--- config.mk ---
export PLATFORM = asap7
export DESIGN_NAME = led_sequencer
export DESIGN_NICKNAME = d
export VERILOG_FILES = /design/src/rtl/led_pkg.sv /design/src/rtl/led_sequencer_prescaler.sv /design/src/rtl/led_sequencer.sv
export SDC_FILE = /design/constraint.sdc
export NUM_CORES = 1
export LEC_CHECK = 0
export ABC_AREA = 1
export BUFFER_PORTS_ARGS = -buffer_cell BUFx4_ASAP7_75t_R
export CAP_MARGIN = 20
export CORE_MARGIN = 1
export CORE_UTILIZATION = 55
export CORNER = WC
export DETAILED_ROUTE_END_ITERATION = 8
export GPL_ROUTABILITY_DRIVEN = 0
export GPL_TIMING_DRIVEN = 0
export PLACE_DENSITY = 0.75
export SYNTH_ARGS = -nofsm -noshare
export SYNTH_HDL_FRONTEND = slang
export SYNTH_SLANG_ARGS = --single-unit
--- constraint.sdc ---
# times in ps, capacitances in fF
create_clock -name sys_clk -period 998 [get_ports sys_clk]
set_input_delay 99.8 -clock sys_clk [delete_from_list [all_inputs] [get_ports sys_clk]]
set_output_delay 99.8 -clock sys_clk [all_outputs]
set_load 5 [all_outputs]
--- src/rtl/led_pkg.sv ---
// Shared encodings for the LED sequencer: run-time pattern modes and
// bounce direction.
package led_pkg;

    typedef enum logic [1:0] {
        MODE_BINARY   = 2'd0,
        MODE_PRIORITY = 2'd1,
        MODE_CHASE    = 2'd2,
        MODE_BOUNCE   = 2'd3
    } mode_e;

    typedef enum logic {
        DIR_UP   = 1'b0,
        DIR_DOWN = 1'b1
    } dir_e;

endpackage

--- src/rtl/led_sequencer_prescaler.sv ---
// Step prescaler: one tick every div+1 enabled cycles. The >= compare makes
// a mid-count reduction of div tick on the next enabled cycle.
module tick_prescaler #(
    parameter int unsigned DIV_WIDTH = 24
) (
    input  logic                 sys_clk,
    input  logic                 sys_rst_n,
    input  logic                 enable,
    input  logic [DIV_WIDTH-1:0] div,
    output logic                 tick
);

    logic [DIV_WIDTH-1:0] presc_cnt;

    assign tick = enable && (presc_cnt >= div);

    always_ff @(posedge sys_clk or negedge sys_rst_n) begin
        if (!sys_rst_n) begin
            presc_cnt <= '0;
        end else if (enable) begin
            if (presc_cnt >= div) begin
                presc_cnt <= '0;
            end else begin
                presc_cnt <= presc_cnt + DIV_WIDTH'(1);
            end
        end
    end

endmodule

--- src/rtl/led_sequencer.sv ---
// Generic N-LED pattern generator: four pattern engines advanced by a shared
// prescaler tick, a run-time mode mux and a PWM brightness gate.
module led_sequencer
    import led_pkg::*;
#(
    parameter int unsigned NUM_LEDS  = 3,
    parameter int unsigned DIV_WIDTH = 24,
    parameter int unsigned PWM_WIDTH = 4
) (
    input  logic                 sys_clk,
    input  logic                 sys_rst_n,
    input  logic                 enable,
    input  logic [1:0]           mode,
    input  logic [DIV_WIDTH-1:0] div,
    input  logic [PWM_WIDTH-1:0] brightness,
    output logic [NUM_LEDS-1:0]  leds,
    output logic                 step_pulse
);

    localparam int unsigned POS_W = (NUM_LEDS > 1) ? $clog2(NUM_LEDS) : 1;
    localparam logic [POS_W-1:0] POS_LAST = POS_W'(NUM_LEDS - 1);

    logic                 tick;
    logic [NUM_LEDS-1:0]  seq_cnt, seq_nxt;
    logic [NUM_LEDS-1:0]  chase, chase_nxt;
    logic [POS_W-1:0]     bounce_pos, pos_nxt;
    dir_e                 bounce_dir, dir_nxt;
    logic [PWM_WIDTH-1:0] pwm_cnt;
    logic [NUM_LEDS-1:0]  pattern;
    logic                 gate;

    tick_prescaler #(
        .DIV_WIDTH(DIV_WIDTH)
    ) u_prescaler (
        .sys_clk  (sys_clk),
        .sys_rst_n(sys_rst_n),
        .enable   (enable),
        .div      (div),
        .tick     (tick)
    );

    always_ff @(posedge sys_clk or negedge sys_rst_n) begin
        if (!sys_rst_n) begin
            seq_cnt    <= '0;
            chase      <= NUM_LEDS'(1);
            bounce_pos <= '0;
            bounce_dir <= DIR_UP;
            pwm_cnt    <= '0;
            leds       <= '0;
            step_pulse <= 1'b0;
        end else begin
            seq_cnt    <= seq_nxt;
            chase      <= chase_nxt;
            bounce_pos <= pos_nxt;
            bounce_dir <= dir_nxt;
            pwm_cnt    <= pwm_cnt + PWM_WIDTH'(1);
            leds       <= pattern & {NUM_LEDS{gate}};
            step_pulse <= tick;
        end
    end

    always_comb begin
        seq_nxt   = seq_cnt;
        chase_nxt = chase;
        pos_nxt   = bounce_pos;
        dir_nxt   = bounce_dir;
        if (tick) begin
            seq_nxt   = seq_cnt + NUM_LEDS'(1);
            chase_nxt = (chase << 1) | (chase >> (NUM_LEDS - 1));
            if (NUM_LEDS > 1) begin
                if (bounce_dir == DIR_UP) begin
                    if (bounce_pos == POS_LAST) begin
                        dir_nxt = DIR_DOWN;
                        pos_nxt = bounce_pos - POS_W'(1);
                    end else begin
                        pos_nxt = bounce_pos + POS_W'(1);
                    end
                end else begin
                    if (bounce_pos == '0) begin
                        dir_nxt = DIR_UP;
                        pos_nxt = POS_W'(1);
                    end else begin
                        pos_nxt = bounce_pos - POS_W'(1);
                    end
                end
            end
        end
    end

    // The mux looks at post-tick engine state so leds shows a new step on
    // the same edge that raises step_pulse.
    always_comb begin
        pattern = '0;
        case (mode_e'(mode))
            MODE_BINARY:   pattern = seq_nxt;
            MODE_PRIORITY: pattern = seq_nxt & (~seq_nxt + NUM_LEDS'(1));
            MODE_CHASE:    pattern = chase_nxt;
            MODE_BOUNCE:   pattern = NUM_LEDS'(1) << pos_nxt;
            default:       pattern = '0;
        endcase
    end

    assign gate = (brightness == '1) || (pwm_cnt < brightness);

endmodule

== Word-level counts from Yosys, hierarchy flattened ==
Index checks and enable logic that the tools add are counted.

* Word-level logic and storage cells: 41
* Latch bits: 0
* Memories: 0
* Memory bits (writable): 0
* Input port bits: 33
* Bits in registers: 41
* Output and inout port bits: 4
* Memory bits (read-only): 0

* Multiplexer cells: 11
* Reduce and logical (&&, ||, !) cells: 4
* Bitwise operators: 4
* Shift operators: 1
* $lt $le $gt $ge: 2
* Multiply operators: 0
* $add $sub $neg: 6
* Equal/unequal tests: 5
* Div/mod/pow operators: 0

{| class="wikitable"
|+ Operator list
! cell !! number
|-
| adder 24 x 1 -> 24 bit (second input constant) || 1
|-
| greater-or-equal comparator 24 bit || 1
|-
| two-way mux 24 bit || 1
|-
| case mux 3 bit (4 select lines) || 1
|-
| two-way mux 2 bit || 4
|-
| adder 3 x 1 -> 3 bit (second input constant) || 2
|-
| bitwise AND 3 bit || 2
|-
| == test 2 bit (second input constant) || 3
|-
| two-way mux 3 bit || 2
|-
| adder 4 x 1 -> 4 bit (second input constant) || 1
|-
| == test 4 bit (second input constant) || 1
|-
| logical NOT 2 bit || 2
|-
| less-than comparator 4 bit || 1
|-
| two-way mux 1 bit || 3
|-
| inverter 3 bit || 1
|-
| OR 3 x 1 -> 3 bit || 1
|-
| << shifter 1 x 2 -> 3 bit (first input constant) || 1
|-
| adder 2 x 1 -> 2 bit (second input constant) || 1
|-
| == test 2 x 1 -> 1 bit (second input constant) || 1
|-
| subtractor 2 x 1 -> 2 bit (second input constant) || 1
|-
| logical AND 1 bit || 1
|-
| logical OR 1 bit || 1
|}

== Longest topological paths before layout ==
Gate-level depths: netlist of run 1.

* Word-level depth: 8
* Mapped depth: 14
* Gate-level depth less buffers: 13

== Cells and area by module ==
From an unflattened synthesis of run 1, not the netlist that was laid out.

* Cells, all modules: 375
* Area, all modules: 51.249 um^2

{| class="wikitable"
|+ By module, submodules not included
! module !! area each (um^2) !! sequential area each (um^2) !! cells each !! instances
|-
| tick_prescaler || 37.194 || 9.098 || 281 || 1
|-
| led_sequencer || 14.055 || 6.444 || 94 || 1
|}

== Worst setup path before layout of run 1 ==
Ideal clock, no wire load.

* Path type: reg-to-reg
* Start point: reg u_prescaler.presc_cnt[19]
* End point: reg leds[0]
* Cell stages (with the launch flop): 12
* Setup time: 38.1 ps
* Data required time: 959.9 ps
* Path buffers: 1
* Clock period less this slack: 510.0 ps
* Arrival time: 471.9 ps
* Setup slack: 488.0 ps
* Cell sequence: DFFASRHQNx1 > XNOR2x1 > NOR2x1 > NAND2x2 > NOR3x1 > NAND3x1 > AOI21x1 > INVx3 > BUFx6f > NAND2x1 > AO21x1 > AOI21x1

* Cells in the longest elaborated chain, start to end: 8
* Elaborated cells between the ends (all ways): 11
* Classes of those cells: add/sub (1); order compare (1); shift (1); mux (4); bitwise (3); reduce/logical (1)

{| class="wikitable"
|+ RTL lines
! what !! RTL line !! source
|-
| start, declared || led_sequencer_prescaler.sv:13 || <nowiki>logic [DIV_WIDTH-1:0] presc_cnt;</nowiki>
|-
| start signal, assigned || led_sequencer_prescaler.sv:24 || <nowiki>presc_cnt <= presc_cnt + DIV_WIDTH'(1);</nowiki>
|-
| greater-or-equal comparator 24 bit * || led_sequencer_prescaler.sv:15 || <nowiki>assign tick = enable && (presc_cnt >= div);</nowiki>
|-
| logical AND 1 bit * || led_sequencer_prescaler.sv:15 ||
|-
| two-way mux 3 bit || led_sequencer.sv:67 || <nowiki>if (tick) begin</nowiki>
|-
| inverter 3 bit || led_sequencer.sv:96 || <nowiki>MODE_PRIORITY: pattern = seq_nxt & (~seq_nxt + NUM_LEDS'(1));</nowiki>
|-
| adder 3 x 1 -> 3 bit || led_sequencer.sv:96 ||
|-
| bitwise AND 3 bit || led_sequencer.sv:96 ||
|-
| case mux 3 bit (4 select lines) * || led_sequencer.sv:94 || <nowiki>case (mode_e'(mode))</nowiki>
|-
| bitwise AND 3 bit * || led_sequencer.sv:57 || <nowiki>leds <= pattern & {NUM_LEDS{gate}};</nowiki>
|-
| end signal, assigned || led_sequencer.sv:57 ||
|-
| end, declared || led_sequencer.sv:16 || <nowiki>output logic [NUM_LEDS-1:0] leds,</nowiki>
|}

Every way passes the cells marked *; elsewhere a longest branch is shown, timed or not.
A chain may end at the register's enable or synchronous reset.

== Worst setup path in the final report of run 1 ==
Same ends and word-level chain as after synthesis.

==> impl_metrics.json, run 1 <==
{
  "areaGrowthSynthToFinish_pct": 17.5,
  "layout_commonest_cell": "NAND2x1",
  "critical-path-max-stage-delay_ps": 134,
  "tightest_slew_ps": 148,
  "run_status": "finished, final reports clean",
  "drive_gt1_share_pct": 27.4,
  "cts_buffers": 5,
  "fin_util_pct": 66.3,
  "rows": 33,
  "startpoint_type": "flop",
  "syn_area_um2": 45.6,
  "grt_pass1_vias": 2899,
  "yosys_warnings": 1,
  "power_density_nw_per_um2": 2900,
  "antenna_cells": 0,
  "cts_resized": 0,
  "htreeDepth": 2,
  "first_iter_violations": 33,
  "peakVddDrop_v": 0.000870,
  "wl_per_cell_um": 1.44,
  "routed_wl_um": 712,
  "vias": 2923,
  "port-buffer-count": 36,
  "num_io_pins": 37,
  "fp.dieArea_um2": 123,
  "rr_startpoint": "u_prescaler.presc_cnt[19]",
  "synth.yosys.seq_area_share_pct": 34.1,
  "relSlewSlack_pct": 53.9,
  "postCtsSetupRepairBufs": 0,
  "clock_latency_ps": 80,
  "fin_area_um2": 53.6,
  "end_kind": "flop",
  "coreArea_um2": 80.8,
  "mostFrequentLayoutCells": "44 x NAND2x1, 43 x NOR2x1, 41 x DFFASRHQNx1, 41 x TIEHIx1, 40 x INVx1",
  "timing.max_cap.violations": 0,
  "fillCellCount": 463,
  "ctsHoldBuffers": 0,
  "placed_cell_area_um2": 52.9,
  "cts.sinks": 41,
  "stdcell_count": 493,
  "reg2reg_depth": 11,
  "slew_viol_final": 0,
  "drt_pass1_iterations": 4,
  "die_h_um": 11.1,
  "cp_data_required_time_ps": 1048,
  "grt_overflow": 0,
  "cp.arrival_ps": 604,
  "min_period_ps": 554,
  "grt_setup_unrepaired": "false",
  "hpwl_um": 578,
  "detail-route-antenna-nets": 0,
  "clkSlewWorstSetupHoldPaths_ps": 54,
  "post-route-period-util_pct": 55.5,
  "drt-vias-per-instance": 5.93,
  "syn_inst": 344,
  "max_freq_mhz": 1810,
  "hold_viol": 0,
  "grt_pass1_wl_um": 1220,
  "syn-mean-instance-area_um2": 0.133,
  "track_usage_pct": 7.47,
  "clockBufferDepth": 2,
  "skew_ps": 8.21,
  "cts_tree": "done",
  "drc": 0,
  "fin_nets": 460,
  "grt_max_degree": 42,
  "crit_type": "flop to flop",
  "cp_slowest_cell": "DFFASRHQNx1",
  "path_cells": "XNOR2x1 -> NOR2x1 -> NAND2x2 -> NOR3x1 -> NAND3x1 -> AOI21x1 -> INVx3 -> BUFx6f -> NAND2x1 -> AO21x1 -> AOI21x1",
  "fin_setup_tns_ps": 0,
  "die_w_um": 11.1,
  "timing.rr.end": "leds[0]",
  "dpl.cell_count": 486,
  "initial_core_util_pct": 56.4,
  "p_leak_nw": 554,
  "synth-seq-cells": 41,
  "root_buffer": "BUFx2",
  "crit_top_cell": "AOI21x1",
  "min_path_type": "input port to async pin",
  "synthDistinctLibCells": 32,
  "crit_path_max_fanout": 10,
  "r2r_slack_ps": 444,
  "setup_violations": 0
}
## state kept, by name (all words and copies together), names as in the netlist
signal                 cells
u_prescaler.presc_cnt     24
seq_cnt                    3
pwm_cnt                    4
bounce_pos                 2
chase                      3
bounce_dir                 1
step_pulse                 1
leds                       3
## cell families after synthesis
logic type / after synthesis / share of synthesized area (%)
AOI/OAI and AO/OA: 61 / 15.2
xor gates and xnor gates: 25 / 9.11
buffers and inverters: 57 / 8.28
DFF: 41 / 34.1
other: 1 / 0.0959
and+or+nand+nor: 159 / 33.3
## critical path: cells and delay by family, from the launching register on
family,cells,cell delay [ps]
simple gates,5,153
buf+inv,2,83
xor+xnor,1,53
flops,1,134
compound gates,3,100
## Yosys cell counts
library cell	instances	area, µm²
INVx3	2	0.146
AO221x1	1	0.146
AND3x1	22	1.92
XNOR2x2	8	1.28
AND4x1	1	0.102
OAI22x1	2	0.292
AO21x1	10	0.875
NAND3x1	5	0.802
OA211x2	2	0.233
TIEHIx1	1	0.0437
XNOR2x1	10	1.75
INVx1	40	1.75
DFFASRHQNx1	41	15.5
AOI211x1	1	0.175
INVx2	1	0.0583
AND2x2	13	1.14
OR5x1	2	0.233
BUFx6f	11	1.60
NOR3x1	1	0.160
AOI21x1	23	2.68
NOR2x2	5	0.729
OR2x2	7	0.612
NAND2x1	44	3.85
XOR2x2	7	1.12
BUFx2	3	0.219
OR3x1	6	0.525
OA21x2	8	0.816
OAI21x1	12	1.40
OR4x1	3	0.306
NOR2x1	43	3.76
NAND2x2	7	1.02
AOI22x1	2	0.292
## metal layers
layer / global-route usage (%) / wire [µm] / up-vias
M1: - / - / 1200
M2: 15.6 / 279 / 1606
M3: 16.4 / 367 / 96
M4: 2.33 / 44 / 21
M5: 1.81 / 20 / 0
M6: 0 / 0 / 0
M7: 0 / 0 / -
## through the flow
stage | setup slack (ps) | power, mW | hold slack, ps
6_report | 444 | 0.155 | 39.7
5_1_grt | 417 | 0.162 | 35.0
4_1_cts | 440 | 0.156 | 40.2
3_5_place_dp | 447 | 0.138 | 76.6
3_3_place_gp | 450 | 0.137 | 77.4
2_1_floorplan | 488 | 0.124 | 57.0
## worst max-delay path by stage
stage,from,endpoint,slack [ps],cells past startpoint
floorplan,u_prescaler.presc_cnt[19],leds[0],488,11
global placement,u_prescaler.presc_cnt[19],leds[0],450,11
detailed placement,div[19],leds[2],447,13
CTS,u_prescaler.presc_cnt[15],leds[2],440,13
global route,u_prescaler.presc_cnt[15],leds[2],417,13
finish,u_prescaler.presc_cnt[19],leds[0],444,11
## layout make-up
type | count | area (µm²) | area share, %
Clock buffer | 7 | 0.612 | 1.14
Multi-Input combinational cell | 245 | 26.2 | 49.0
Buffer | 14 | 1.82 | 3.40
Sequential cell | 41 | 15.5 | 29.0
Timing Repair Buffer | 36 | 3.67 | 6.86
Inverter | 43 | 1.95 | 3.65
Tap cell | 66 | 1.92 | 3.59
Tie cell | 41 | 1.79 | 3.35
## power breakdown
part	total [mW]	switching (mW)	internal [mW]	leakage (nW)
sequential	0.0566	0.0108	0.0458	85.9
clock	0.0190	0.0115	0.00741	8.96
combinational	0.0799	0.0400	0.0395	459
Note: power is estimated with default switching activity, not from simulation.
==> inputs of run 2 (changes only) <==
Settings changed: CORE_UTILIZATION 55 to 54, PLACE_DENSITY 0.75 to 0.77.
Clock period 998 ps to 450 ps, I/O delays scaled along.
==> run 2 against run 1 <==
Net effect:
- the flow now finishes with violations (negative setup slack)
- critical path depth increased by 1
- design area increased by 11%
- worst hold slack got worse by 37 ps
- clock power increased by 130%
- wire length increased by 12%
- cell count increased by 11%
- die area increased by 1.5%
- utilization increased by 7.0 points
- via count increased by 9.9%
- register-to-register slack got worse by 520 ps
- clock skew increased by 3.0 ps
- first-iteration DRC count increased by 21%
==> impl_metrics.json, run 2 (synthesis results as in run 1) <==
{
  "largest_reg_flops": 24,
  "hpwl_um": 572,
  "num_io_pins": 37,
  "cts.sinks": 41,
  "routed_wl_um": 797,
  "areaGrowthSynthToFinish_pct": 30.6,
  "pre_cts_slack_ps": -93.9,
  "drt_pass1_iterations": 3,
  "wl_per_cell_um": 1.45,
  "timing.rr.end": "leds[1]",
  "grt_overflow": 0,
  "tightest_slew_ps": 143,
  "setup_ws_ps": -76.4,
  "post-route-period-util_pct": 117,
  "regArea_um2": 15.5,
  "largest-register": "u_prescaler.presc_cnt",
  "min_path_type": "input port to async pin",
  "multi_input_area_um2": 27.1,
  "violations": "negative setup slack",
  "top_regs": "u_prescaler.presc_cnt x24, pwm_cnt x4",
  "mostFrequentLayoutCells": "42 x BUFx2, 41 x NOR2x1, 41 x DFFASRHQNx1, 41 x TIEHIx1, 37 x NAND2x1",
  "reg2reg_depth": 12,
  "cp_data_required_time_ps": 500,
  "grt_pass1_vias": 3165,
  "fin_area_um2": 59.6,
  "htreeDepth": 2,
  "drc": 0,
  "power_density_nw_per_um2": 6270,
  "rr_startpoint": "u_prescaler.presc_cnt[23]",
  "grt_pass1_wl_um": 1300,
  "fin_nets": 515,
  "skew_ps": 11.2,
  "run_status": "finished with violations",
  "dpl.cell_count": 486,
  "r2r_slack_ps": -76,
  "crit_type": "flop to flop",
  "end_kind": "flop",
  "slew_viol_final": 0,
  "layout_commonest_cell": "BUFx2",
  "vias": 3212,
  "clock_latency_ps": 82,
  "initial_core_util_pct": 56.1,
  "p_leak_nw": 698,
  "die_w_um": 11.2,
  "clkSlewWorstSetupHoldPaths_ps": 61,
  "antenna_cells": 0,
  "startpoint_type": "flop",
  "root_buffer": "BUFx2",
  "fp.dieArea_um2": 125,
  "fin_setup_tns_ps": -1600,
  "drt-vias-per-instance": 5.85,
  "peakVddDrop_v": 0.00218,
  "relSlewSlack_pct": 55.3,
  "clockBufferDepth": 2,
  "grt_max_degree": 42,
  "fillCellCount": 414,
  "rows": 33,
  "power.total_mw": 0.373,
  "drive_gt1_share_pct": 38.9,
  "min_period_ps": 526,
  "track_usage_pct": 7.98,
  "die_h_um": 11.2,
  "setup_violations": 34,
  "max_freq_mhz": 1900,
  "cts_buffers": 5,
  "crit_path_max_fanout": 5,
  "placed_cell_area_um2": 53.1,
  "stdcell_count": 549,
  "cts_tree": "done",
  "timing.max_cap.violations": 0,
  "cp.arrival_ps": 576,
  "detail-route-antenna-nets": 0,
  "first_iter_violations": 40,
  "grt_setup_unrepaired": "true",
  "port-buffer-count": 36,
  "coreArea_um2": 81.3,
  "hold_viol": 0
}
run 2: cell types whose count changed in the layout (fill, tap and decap cells not counted), sizes merged:
cell and delta:
BUF +55, INV +1
run 2: metrics by stage:
step	hold slack, ps	util (%)
6_report	2.91	73.2
5_1_grt	3.61	73.2
4_1_cts	5.92	71.7
3_3_place_gp	76.8	65.3
2_1_floorplan	2.16	-
3_5_place_dp	77.0	65.3
run 2: routing by layer:
metal | vias to the layer above | track usage [%] | wire length [µm]
M7 | - | 0 | 0
M6 | 0 | 0 | 0
M5 | 0 | 2.76 | 35
M4 | 32 | 1.82 | 50
M3 | 131 | 17.7 | 424
M2 | 1739 | 16.4 | 287
M1 | 1310 | - | -
run 2: repair_timing:
item | in CTS | in global routing
endpoints found under the hold margin | 40 | 0
pin swaps | 31 | 23
setup buffers | 48 | 7
gates cloned | 1 | 0
gates resized for setup | 18 | 11
endpoints found under the setup margin | 37 | 35
hold buffers | 1 | 0
run 2: worst max path at each step:
stage,from,endpoint
finish,u_prescaler.presc_cnt[23],leds[1]
global route,u_prescaler.presc_cnt[23],leds[1]
CTS,u_prescaler.presc_cnt[7],leds[1]
detailed placement,u_prescaler.presc_cnt[15],leds[2]
global placement,u_prescaler.presc_cnt[15],leds[2]
floorplan,u_prescaler.presc_cnt[19],leds[2]
run 2: report_power, final:
group | switching [mW] | total, mW | internal [mW]
Combinational | 0.103 | 0.209 | 0.105
Clock | 0.0270 | 0.0442 | 0.0172
Sequential | 0.0184 | 0.120 | 0.102
Total | 0.149 | 0.373 | 0.224
run 2: worst max-delay path, cell delays in order, from the launching register on:
cell,delay [ps]
DFFASRHQNx1,112
BUFx3,42
NOR2x1,15
OA21x2,38
AOI21x1,24
OAI21x1,23
AOI21x1,32
AOI21x1,45
BUFx3,42
XOR2x2,54
AND2x2,32
AOI21x1,14
AOI21x1,18
run 2: cell type report:
cell class	instances	area share (%)
buffer	12	2.89
clock inverter	1	0.122
tap	66	3.23
multi-input combinational	245	45.5
clock buffer	7	1.03
tie	41	3.01
inverter	43	3.40
sequential	41	26.1
timing repair buffer	93	14.7
==> inputs of run 3 (changes only) <==
Settings changed: CELL_PAD_IN_SITES_DETAIL_PLACEMENT from default to 0, CELL_PAD_IN_SITES_GLOBAL_PLACEMENT from default to 1, CORE_UTILIZATION 54 to 43, PLACE_DENSITY 0.77 to 0.76, SLEW_MARGIN from default to 20.
==> run 3 against run 2 <==
Net effect:
- the flow still finishes with violations (negative setup slack)
- maximum frequency grew 0.48%
- sequential share of layout area shrank 0.30 points
- wire length grew 2.4%
- utilization shrank 14 points
- first-iteration DRC count shrank 40%
- clock-buffer cell count grew 1
- highest routed layer unchanged
==> impl_metrics.json, run 3 (synthesis results as in run 1) <==
{
  "peakVddDrop_v": 0.00214,
  "min_period_ps": 524,
  "fillCellCount": 606,
  "root_buffer": "BUFx2",
  "top_regs": "u_prescaler.presc_cnt x24, pwm_cnt x4",
  "cp.arrival_ps": 578,
  "endpoint": "leds[0]",
  "grt_pass1_wl_um": 1350,
  "grt_overflow": 0,
  "drt-vias-per-instance": 5.69,
  "grt_setup_unrepaired": "true",
  "p_leak_nw": 706,
  "power_density_nw_per_um2": 6490,
  "setup_ws_ps": -73.9,
  "coreArea_um2": 102,
  "skew_ps": 8.95,
  "max_freq_mhz": 1910,
  "clockBufferDepth": 2,
  "initial_core_util_pct": 44.5,
  "drt_pass1_iterations": 4,
  "run_status": "finished with violations",
  "cts_tree": "done",
  "drc": 0,
  "num_io_pins": 37,
  "r2r_slack_ps": -74,
  "areaGrowthSynthToFinish_pct": 32.2,
  "end_kind": "flop",
  "crit_path_start": "u_prescaler.presc_cnt[7]",
  "antenna_cells": 0,
  "timing.rr.end": "leds[0]",
  "dpl.cell_count": 494,
  "htreeDepth": 2,
  "crit_type": "flop to flop",
  "port-buffer-count": 36,
  "cts.sinks": 41,
  "vias": 3192,
  "clock_latency_ps": 83,
  "mostFrequentLayoutCells": "46 x BUFx2, 41 x DFFASRHQNx1, 41 x TIEHIx1, 38 x NOR2x1",
  "fin_setup_tns_ps": -1870,
  "largest_reg_flops": 24,
  "crit_path_max_fanout": 6,
  "grt_pass1_vias": 3209,
  "fin_nets": 519,
  "wl_per_cell_um": 1.45,
  "stdcell_count": 561,
  "reg2reg_depth": 11,
  "drive_gt1_share_pct": 40.7,
  "holdWs_ps": 11.9,
  "pre_cts_slack_ps": -102,
  "violations": "negative setup slack",
  "largest-register": "u_prescaler.presc_cnt",
  "hpwl_um": 608,
  "power.total_mw": 0.391,
  "tightest_slew_ps": 155,
  "routed_wl_um": 816,
  "track_usage_pct": 6.99,
  "fp.dieArea_um2": 151,
  "relSlewSlack_pct": 51.5,
  "die_h_um": 12.3,
  "die_w_um": 12.3,
  "grt_max_degree": 42,
  "rows": 37,
  "timing.max_cap.violations": 0,
  "min_path_type": "input port to flop",
  "post-route-period-util_pct": 116,
  "rr_startpoint": "u_prescaler.presc_cnt[7]",
  "slew_viol_final": 0,
  "layout_commonest_cell": "BUFx2",
  "first_iter_violations": 24,
  "clkSlewWorstSetupHoldPaths_ps": 57,
  "cts_buffers": 5,
  "setup_violations": 35,
  "detail-route-antenna-nets": 0,
  "cp_data_required_time_ps": 504,
  "startpoint_type": "flop",
  "hold_viol": 0
}
run 3: worst min-delay path by stage:
stage	start	to	slack, ps	depth (start not counted)
2_1_floorplan	sys_rst_n	chase[0]	2	0
3_3_place_gp	pwm_cnt[0]	pwm_cnt[0]	77	0
3_5_place_dp	pwm_cnt[0]	pwm_cnt[0]	78	0
4_1_cts	mode[1]	leds[1]	2	4
5_1_grt	mode[0]	leds[1]	4	4
6_report	mode[0]	leds[1]	12	4
run 3: worst max-delay path: stages (launching register included):
cell and delay, ps:
DFFASRHQNx1 120, XNOR2x1 48, NOR2x1 30, AOI21x1 32, AOI21x1 24, NAND3x1 37
AOI21x1 48, INVx3 40, BUFx6f 42, NAND2x2 16, AO21x1 35, AOI21x1 18
run 3: where the power goes:
part           switching [mW]  total (mW)  leakage, nW  internal (mW)
clock network          0.0275      0.0554         15.6         0.0279
logic                   0.107       0.217          605          0.109
registers              0.0173       0.119         85.9          0.102
total                   0.151       0.391          706          0.239
run 3: per-layer routing:
layer  wire length (µm)  global-route usage [%]
M3                  448                    15.6
M4                   49                    1.86
M2                  283                    13.7
M6                    0                       0
M7                    0                       0
M5                   34                    2.72
run 3: what timing repair did:
item / 4_1_cts / 5_1_grt
endpoints found under the hold margin: 40 / 2
setup endpoints to repair: 37 / 37
resized for setup: 26 / 18
setup buffers: 49 / 11
pin swaps: 40 / 24
hold buffers: 1 / 2
run 3: area by class of cell:
| type | count | area (µm²) | share of cell area, % |
|---|---|---|---|
| buffer | 11 | 1.57 | 2.61 |
| clock buffer | 8 | 0.919 | 1.52 |
| inverter | 43 | 2.01 | 3.34 |
| multi-input combinational | 245 | 27.1 | 45.1 |
| sequential | 41 | 15.5 | 25.8 |
| tap | 74 | 2.16 | 3.58 |
| tie | 41 | 1.79 | 2.98 |
| timing repair buffer | 98 | 9.11 | 15.1 |
run 3: per-stage QoR:
stage	area, µm²	util [%]
6_report	60.3	58.8
5_1_grt	60.3	58.8
4_1_cts	58.5	57.1
3_5_place_dp	53.3	52.0
3_3_place_gp	53.3	52.0
2_1_floorplan	47.5	-
